===== src/rtl/onehot_rr_arbiter.sv =====
// Round-robin arbiter with one-hot and binary grant outputs.
// Owners hold while requesting, up to a burst limit when others wait.
module onehot_rr_arbiter #(
    parameter int N        = 8,
    parameter int IDX_W    = $clog2(N),
    parameter int MAX_HOLD = 16,
    parameter int CNT_W    = $clog2(MAX_HOLD + 1)
) (
    input  logic             clk,
    input  logic             rst_n,
    input  logic [N-1:0]     req,
    output logic [N-1:0]     grant,
    output logic [IDX_W-1:0] grant_idx,
    output logic             grant_valid,
    output logic             switch_pulse
);

    typedef enum logic {
        IDLE  = 1'b0,
        GRANT = 1'b1
    } state_t;

    state_t           state, state_d;
    logic [IDX_W-1:0] ptr, ptr_d;
    logic [CNT_W-1:0] hold_cnt, cnt_d;
    logic [N-1:0]     grant_d;
    logic [IDX_W-1:0] idx_d;
    logic             valid_d;
    logic             pulse_d;

    logic [N-1:0]     owner_mask;
    logic             others;
    logic             owner_req;
    logic             at_limit;
    logic [IDX_W-1:0] next_start;
    logic [IDX_W-1:0] w;

    // First requester at or after start, wrapping, optionally skipping excl.
    function automatic logic [IDX_W-1:0] pick(
        input logic [N-1:0]     r,
        input logic [IDX_W-1:0] start,
        input logic             use_excl,
        input logic [IDX_W-1:0] excl
    );
        logic [IDX_W-1:0] idx;
        logic             found;
        pick  = start;
        found = 1'b0;
        for (int k = 0; k < N; k++) begin
            idx = start + IDX_W'(k);
            if (!found && r[idx] && !(use_excl && idx == excl)) begin
                pick  = idx;
                found = 1'b1;
            end
        end
    endfunction

    assign owner_mask = N'(1) << grant_idx;
    assign others     = |(req & ~owner_mask);
    assign owner_req  = req[grant_idx];
    assign at_limit   = (hold_cnt == CNT_W'(MAX_HOLD));
    assign next_start = grant_idx + IDX_W'(1);

    // Next-state and next-output decision for the arbitration FSM.
    always_comb begin
        state_d = state;
        ptr_d   = ptr;
        cnt_d   = hold_cnt;
        grant_d = grant;
        idx_d   = grant_idx;
        valid_d = grant_valid;
        pulse_d = 1'b0;
        w       = '0;
        unique case (state)
            IDLE: begin
                grant_d = '0;
                valid_d = 1'b0;
                if (|req) begin
                    w       = pick(req, ptr, 1'b0, '0);
                    grant_d = N'(1) << w;
                    idx_d   = w;
                    valid_d = 1'b1;
                    pulse_d = 1'b1;
                    cnt_d   = CNT_W'(1);
                    state_d = GRANT;
                end
            end
            GRANT: begin
                unique case (1'b1)
                    (!owner_req || (at_limit && others)): begin
                        ptr_d = next_start;
                        if (others) begin
                            w       = pick(req, next_start, 1'b1, grant_idx);
                            grant_d = N'(1) << w;
                            idx_d   = w;
                            pulse_d = 1'b1;
                            cnt_d   = CNT_W'(1);
                        end else begin
                            grant_d = '0;
                            valid_d = 1'b0;
                            state_d = IDLE;
                        end
                    end
                    default: begin
                        if (!at_limit) begin
                            cnt_d = hold_cnt + CNT_W'(1);
                        end
                    end
                endcase
            end
            default: begin
                state_d = IDLE;
            end
        endcase
    end

    // State and registered outputs; synchronous reset drops any grant.
    always_ff @(posedge clk) begin
        if (!rst_n) begin
            state        <= IDLE;
            ptr          <= '0;
            hold_cnt     <= '0;
            grant        <= '0;
            grant_idx    <= '0;
            grant_valid  <= 1'b0;
            switch_pulse <= 1'b0;
        end else begin
            state        <= state_d;
            ptr          <= ptr_d;
            hold_cnt     <= cnt_d;
            grant        <= grant_d;
            grant_idx    <= idx_d;
            grant_valid  <= valid_d;
            switch_pulse <= pulse_d;
        end
    end

endmodule


===== config.mk =====
export PLATFORM = asap7
export DESIGN_NAME = onehot_rr_arbiter
export DESIGN_NICKNAME = d
export VERILOG_FILES = /design/src/rtl/onehot_rr_arbiter.sv
export SDC_FILE = /design/constraint.sdc
export NUM_CORES = 1
export LEC_CHECK = 0
export ABC_AREA = 1
export BUFFER_PORTS_ARGS = -buffer_cell BUFx2_ASAP7_75t_R
export CAP_MARGIN = 20
export CORE_UTILIZATION = 30
export CORNER = WC
export CTS_BUF_LIST = BUFx8_ASAP7_75t_R
export DETAILED_ROUTE_END_ITERATION = 10
export PLACE_DENSITY = 0.46
export SLEW_MARGIN = 20
export SYNTH_ARGS = -nofsm -noshare
export SYNTH_HDL_FRONTEND = slang
export SYNTH_SLANG_ARGS = --single-unit

===== constraint.sdc =====
# times in ps, capacitances in fF
create_clock -name clk -period 800 [get_ports clk]
set_clock_uncertainty 15 [all_clocks]
set_input_delay 80 -clock clk [delete_from_list [all_inputs] [get_ports clk]]
set_output_delay 80 -clock clk [all_outputs]
set_load 2 [all_outputs]

==> reports/metrics.yaml, run 1 <==
gp_congestion: 0.540
drcViolationCount: 0
netlist_instances: 450
cts_resized: 0
seq_area_frac_synth: 0.132
crit_path_start_kind: "flip-flop"
dp_hpwl_um: 831
n_antenna_cell: 0
synth_xor_xnor_area_share: 0.0429
dieArea_sq_um: 217
cts_buffers: 3
synth_compound_area_frac: 0.334
drt_pass1_iterations: 2
root_buffer: "BUFx8"
slew_violations: 0
synthDistinctLibCells: 30
use_m3: 0.108
place_area_sq_um: 52.6
cts_setup_buffers: 0
clk_pin_slew_ps: 26
outcome: "completed"
synth_nets: 460
ant_nets: 0
nets: 487
cap_violations: 0
yosysWarnings: 1
cts_hold_buffers: 0
fillers: 784
hp-class: "in2reg"
vias: 3440
htree_num_levels: 1
top_level_ports: 23
synth_comb_area_leader: "simple AND/OR/NAND/NOR gates"
worstPathMaxFanout: 10
rows: 46
grt_util_m2: 0.140
cts_max_path_buffers: 2
grt_pass1_wl_um: 1540
most-common-layout-cells: "78 x NAND2x1, 68 x AOI21x1, 61 x INVx1"
core_area_sq_um: 158
synth-simple-area-share: 0.398
cts_tree: "done"
layout-drive-gt1-share: 0.208
port_buffers: 22
layout_commonest_cell: "NAND2x1"
wl_per_cell_um: 1.64
final.setup.tns_ps: 0
grt_usage: 0.0546
worstSetupPathType: "reg2reg"
insertion_delay_ps: 65
fmax_ghz: 1.35
netlist_area_sq_um: 48.7
fp.dieW_um: 14.7
required_ps: 830
grt-busiest-layer: "M2"
critPathCaptureType: "flip-flop"
place_ws_ps: 52.8
max_slew.worst_pin.slew_ps: 167
finalInstanceArea_sq_um: 53.2
ys_ff_latch: 22
final.period_utilization: 0.923
cts.sinks: 22
grt_pass1_vias: 3280
start_util: 0.309
hold_viol: 0
wirelength_um: 932
overflow: 0
period_needed_ps: 738
drt_iter0_markers: 24
slew-limit-headroom: 0.480
vias_per_cell: 6.06
dp_cells: 564
syn-mean-instance-area_sq_um: 0.108
die_y_um: 14.7
use_m4: 0.00982
setup_viol: 0
setup_slack_ps: 61.7
instances_no_fill: 568
crit_arrival_ps: 768
rsz0062_at_grt: "false"
synth_fa_ha_area_frac: 0
area_growth_pct: 9.41
grt_max_degree: 20
## logic make-up after synthesis
logic type,Yosys count
compound gates,143
xor+xnor,13
buf+inv,81
flops,22
simple gates,191
## Yosys cell counts
library cell,number,area [sq um]
AND3x1,3,0.262
DFFHQNx1,22,6.42
XNOR2x2,3,0.481
OR3x1,8,0.700
OAI22x1,2,0.292
NAND3x1,9,1.44
NAND2x1,78,6.82
BUFx2,4,0.292
OAI21x1,41,4.78
BUFx4f,2,0.233
AND4x1,1,0.102
OA21x2,10,1.02
NOR2x2,2,0.292
AOI21x1,68,7.93
NAND3x2,3,0.875
INVx2,5,0.292
AND2x2,16,1.40
NOR3x1,13,2.08
OR2x2,4,0.350
AOI211x1,2,0.350
NAND2x2,5,0.729
NOR2x1,49,4.29
INVx1,61,2.67
BUFx12f,1,0.262
XOR2x2,10,1.60
BUFx6f,2,0.292
BUFx3,3,0.262
AOI22x1,2,0.292
AO21x1,18,1.57
INVx4,3,0.262
## routing by layer
layer | up-vias | wire [um] | share of wire
M3 | 76 | 440 | 0.47
M6 | 0 | 0 | 0
M2 | 1855 | 446 | 0.48
M7 | - | 0 | 0
M4 | 5 | 40 | 0.043
M1 | 1504 | - | -
M5 | 0 | 5 | 0.0054
## worst max-delay path, cell delays in order (launching register included)
cell and delay, ps:
DFFHQNx1 132, INVx4 50, NAND2x1 32, OAI21x1 33
INVx1 42, OAI21x1 27, NAND2x1 44, NAND3x2 36
NOR2x2 32, NAND2x2 24, NOR2x2 26, NAND2x2 27
AOI211x1 70, NOR2x1 52, XOR2x2 53, NOR2x1 15
## cell type report
class | count | area (sq um) | area share
Clock buffer | 3 | 0.525 | 0.00986
Clock inverter | 1 | 0.0729 | 0.00137
Inverter | 69 | 3.22 | 0.0605
Multi-Input combinational cell | 347 | 37.7 | 0.708
Sequential cell | 22 | 6.42 | 0.121
Tap cell | 92 | 2.68 | 0.0504
Timing Repair Buffer | 34 | 2.64 | 0.0496
## registers in the layout, indices dropped and copies added, names as in the netlist
register and cells:
grant 8, grant_idx 3, grant_valid 1, hold_cnt 5, ptr 3, state 1
switch_pulse 1
## per-stage QoR
step	hold WS, ps	utilization
finish	37.6	0.338
detailed placement	83.0	0.334
floorplan	65.5	-
global route	38.6	0.338
CTS	36.5	0.338
global placement	83.7	0.334
## worst paths after layout
check	to	start	slack, ps	cells after the start
setup / recovery	hold_cnt[3]$_SDFFE_PN0P_	grant_idx[0]$_SDFFE_PN0P_	62	15
hold / removal	hold_cnt[0]$_SDFFE_PN0P_	rst_n	38	3
setup reg to reg	hold_cnt[3]$_SDFFE_PN0P_	grant_idx[0]$_SDFFE_PN0P_	62	15
hold reg to reg	grant[7]$_SDFFE_PN0P_	grant[7]$_SDFFE_PN0P_	83	2
Power of run 1 is not shown: default switching activity piles up to over one toggle a cycle in this logic, so the estimate is an artifact.
==> inputs of run 2 (changes only) <==
Settings changed: CELL_PAD_IN_SITES_DETAIL_PLACEMENT from default to 0, CELL_PAD_IN_SITES_GLOBAL_PLACEMENT from default to 1, CTS_CLUSTER_DIAMETER from default to 40, PLACE_DENSITY 0.46 to 0.56.
==> run 2 against run 1 <==
Effect of this change: global-route usage rose by 0.23 points; count of clock-buffer cells in the layout up 1; core utilization decreased by 0.074 points; non-clock buffer count is 2 lower; setup slack worse by 14 ps; via count increased by 2.1%; critical path depth up 1; final area decreased by 0.22%; sequential cell count unchanged; maximum frequency fell by 1.9%; hold slack worse by 1.7 ps.
==> reports/metrics.yaml, run 2 (synthesized netlist as in run 1, its figures left out) <==
dieArea_sq_um: 217
hold_viol: 0
critPathCaptureType: "flip-flop"
layout_commonest_cell: "NAND2x1"
worstSetupPathType: "reg2reg"
critical_path.reg2reg.endpoint: "grant[0]$_SDFFE_PN0P_"
place_ws_ps: 43.4
outcome: "completed"
utilization: 0.337
setup_slack_ps: 47.7
crit_arrival_ps: 785
cts_tree: "done"
final.setup.tns_ps: 0
vias_per_cell: 6.21
max_slew.worst_pin.slew_ps: 165
fmax_ghz: 1.33
final.period_utilization: 0.940
layout-drive-gt1-share: 0.205
gp_congestion: 0.547
htree_num_levels: 1
nets: 485
r2r_slack_ps: 48
cts_buffers: 3
setup_viol: 0
reg2reg_from: "grant_idx[0]$_SDFFE_PN0P_"
drcViolationCount: 0
slew-limit-headroom: 0.483
rows: 46
clk_pin_slew_ps: 25
cts_setup_buffers: 0
most-common-layout-cells: "78 x NAND2x1, 68 x AOI21x1, 61 x INVx1"
cts_max_path_buffers: 2
largest_reg_flops: 8
wl_per_cell_um: 1.69
crit_path_start_kind: "flip-flop"
grt_pass1_wl_um: 1600
overflow: 0
period_needed_ps: 752
largestRegisters: "grant: 8 flops, hold_cnt: 5 flops"
wirelength_um: 958
dp_cells: 562
start_util: 0.309
crit_start: "grant_idx[0]$_SDFFE_PN0P_"
rsz0062_at_grt: "false"
n_antenna_cell: 0
cts.sinks: 22
reg2reg_depth: 16
insertion_delay_ps: 65
core_area_sq_um: 158
cap_violations: 0
vias: 3513
instances_no_fill: 566
hp-class: "in2reg"
slew_violations: 0
cts_hold_buffers: 0
die_y_um: 14.7
grt_pass1_vias: 3342
drt_pass1_iterations: 2
top_level_ports: 23
fp.dieW_um: 14.7
drt_iter0_markers: 18
worstPathMaxFanout: 16
endpoint: "grant[0]$_SDFFE_PN0P_"
dp_hpwl_um: 834
area_growth_pct: 9.17
cts_resized: 0
root_buffer: "BUFx8"
grt_usage: 0.0569
ant_nets: 0
grt_max_degree: 23
port_buffers: 22
required_ps: 833
top_register: "grant"
## run 2: stage by stage
stage          hold slack (ps)  area, sq um
6_report                  35.9         53.1
5_1_grt                   37.6         53.1
4_1_cts                   36.0         53.1
3_5_place_dp              84.1         52.4
3_3_place_gp              83.9         52.4
2_1_floorplan             65.5         48.7
## run 2: layer usage
layer,part of all wire,track usage,wire [um],vias to the layer above
M1,-,-,-,1500
M2,0.48,0.148,456,1929
M3,0.48,0.110,457,76
M4,0.037,0.00963,35,8
M5,0.0084,0.00753,8,0
M6,0,0,0,0
M7,0,0,0,-
## run 2: worst max-delay path, stage by stage, from the launching register on
cell	delay (ps)
DFFHQNx1	137
BUFx6f	61
NAND2x1	18
NAND2x1	31
NAND2x1	28
AOI21x1	30
NOR2x1	39
NAND3x2	51
NOR2x2	35
NAND2x2	31
NOR2x2	27
NAND2x2	36
AOI21x1	40
NAND2x2	42
INVx4	39
AO21x1	45
AOI21x1	20
## run 2: layout make-up
type | instances | area (sq um)
fillers | 822 | 104
flip-flops and latches | 22 | 6.42
repair buffers | 32 | 2.42
multi-input cells | 347 | 37.7
well taps | 92 | 2.68
inverters | 69 | 3.22
clock buffers | 4 | 0.700
## run 2: how the worst min path moves through the flow
stage	from	endpoint	slack [ps]	cells after the start
3_3_place_gp	grant[6]$_SDFFE_PN0P_	grant[6]$_SDFFE_PN0P_	84	2
3_5_place_dp	grant[2]$_SDFFE_PN0P_	grant[2]$_SDFFE_PN0P_	84	2
2_1_floorplan	rst_n	hold_cnt[0]$_SDFFE_PN0P_	66	2
4_1_cts	rst_n	hold_cnt[0]$_SDFFE_PN0P_	36	3
5_1_grt	rst_n	hold_cnt[0]$_SDFFE_PN0P_	38	3
6_report	rst_n	hold_cnt[0]$_SDFFE_PN0P_	36	3
Power of run 2 is left out for the same reason.
==> inputs of run 3 (changes only) <==
Settings changed: PLACE_DENSITY 0.56 to 0.57, SLEW_MARGIN 20 to default.
==> run 3 against run 2 <==
Effect of this change: critical path type unchanged; critical path depth fell by 1; via count fell by 1.9%; global-route usage barely moved; register-to-register slack improved by 10 ps; final area fell by 0.33%; count of clock-buffer cells in the layout fell by 1; maximum frequency rose by 1.4%; sequential cell count did not move; sequential share of layout area barely moved; setup slack improved by 10 ps.
==> reports/metrics.yaml, run 3 (synthesized netlist as in run 1, its figures left out) <==
wl_per_cell_um: 1.70
gp_congestion: 0.547
hp-class: "in2reg"
cts_hold_buffers: 0
area_growth_pct: 8.81
cp_slowest_cell: "DFFHQNx1"
slew_violations: 0
grt_usage: 0.0567
hold_start: "rst_n"
reg2reg_depth: 15
drcViolationCount: 0
setup_viol: 0
period_needed_ps: 742
crit_path_start_kind: "flip-flop"
dp_hpwl_um: 838
top_register: "grant"
rows: 46
crit_arrival_ps: 774
n_antenna_cell: 0
drt_pass1_iterations: 3
fillers: 823
cts_max_path_buffers: 2
required_ps: 832
cts_setup_buffers: 0
r2r_slack_ps: 58
drt_iter0_markers: 30
htree_num_levels: 1
dieArea_sq_um: 217
clk_pin_slew_ps: 25
final.setup.tns_ps: 0
cts.sinks: 22
max_slew.worst_pin.slew_ps: 170
outcome: "completed"
insertion_delay_ps: 66
nets: 484
layout_commonest_cell: "NAND2x1"
crit_top_cell: "NAND2x2"
vias: 3448
holdPathEnd: "hold_cnt[0]$_SDFFE_PN0P_"
start_util: 0.309
worstHoldPathCells: 3
grt_max_degree: 23
cts_tree: "done"
overflow: 0
rsz0062_at_grt: "false"
reg2reg_from: "grant_idx[1]$_SDFFE_PN0P_"
cts_buffers: 3
grt_pass1_vias: 3268
largest_reg_flops: 8
slew-limit-headroom: 0.468
critPathMaxStageDelay_ps: 127
layout-drive-gt1-share: 0.203
cap_violations: 0
wirelength_um: 962
top_level_ports: 23
final.period_utilization: 0.928
vias_per_cell: 6.10
cp_cell_sequence: "XNOR2x2 > OAI21x1 > INVx1 > OAI21x1 > NAND2x1 > NAND3x2 > NOR2x2 > NAND2x2 > NOR2x2 > NAND2x2 > AOI21x1 > NAND2x2 > INVx4 > AO21x1 > AOI21x1"
core_area_sq_um: 158
fmax_ghz: 1.35
largestRegisters: "grant: 8 flops, hold_cnt: 5 flops"
critical_path.reg2reg.endpoint: "grant[3]$_SDFFE_PN0P_"
root_buffer: "BUFx8"
port_buffers: 22
ant_nets: 0
die_y_um: 14.7
hold_viol: 0
worstSetupPathType: "reg2reg"
most-common-layout-cells: "78 x NAND2x1, 68 x AOI21x1, 61 x INVx1"
worstPathMaxFanout: 16
grt_pass1_wl_um: 1580
cts_resized: 0
critPathCaptureType: "flip-flop"
fp.dieW_um: 14.7
[run 3: layout make-up]
cell class	count	area (sq um)	share of cell area
clock buffers	3	0.525	0.00991
clock inverters	1	0.0729	0.00138
inverters	69	3.22	0.0609
multi-input cells	347	37.7	0.712
flip-flops and latches	22	6.42	0.121
well taps	92	2.68	0.0507
repair buffers	31	2.35	0.0443
[run 3: critical path: cells and delay by family (launching register included)]
| kind | cells | cell delay (ps) |
|---|---|---|
| AOI/OAI and AO/OA | 5 | 162 |
| DFF | 1 | 127 |
| xor gates and xnor gates | 1 | 85 |
| buffers and inverters | 2 | 78 |
| and+or+nand+nor | 7 | 250 |
[run 3: routing by layer]
| layer | global-route usage | vias to the layer above | wire [um] |
|---|---|---|---|
| M4 | 0.0106 | 4 | 38 |
| M6 | 0 | 0 | 0 |
| M2 | 0.146 | 1868 | 456 |
| M7 | 0 | - | 0 |
| M5 | 0.00598 | 0 | 6 |
| M1 | - | 1498 | - |
| M3 | 0.111 | 78 | 460 |
[run 3: how the worst max path moves through the flow]
stage / from / endpoint / slack, ps / cells after the start
after global routing: grant_idx[1]$_SDFFE_PN0P_ / grant[5]$_SDFFE_PN0P_ / 24 / 15
after detailed placement: grant_idx[1]$_SDFFE_PN0P_ / grant[2]$_SDFFE_PN0P_ / 56 / 15
final: grant_idx[1]$_SDFFE_PN0P_ / grant[3]$_SDFFE_PN0P_ / 58 / 15
after CTS: grant_idx[1]$_SDFFE_PN0P_ / grant[2]$_SDFFE_PN0P_ / 55 / 15
after floorplan: grant_idx[2]$_SDFFE_PN0P_ / grant[6]$_SDFFE_PN0P_ / 111 / 16
after global placement: grant_idx[2]$_SDFFE_PN0P_ / grant[3]$_SDFFE_PN0P_ / 68 / 15
[run 3: per-stage QoR]
stage	utilization	instances	instance area, sq um	hold slack (ps)	setup slack, ps
detailed placement	0.332	561	52.3	84.7	55.6
global placement	0.332	561	52.3	83.4	68.4
floorplan	-	450	48.7	65.5	111
finish	0.336	565	52.9	35.4	57.7
CTS	0.336	565	52.9	34.1	55.0
global route	0.336	565	52.9	36.2	24.5
Power of run 3 is left out for the same reason.
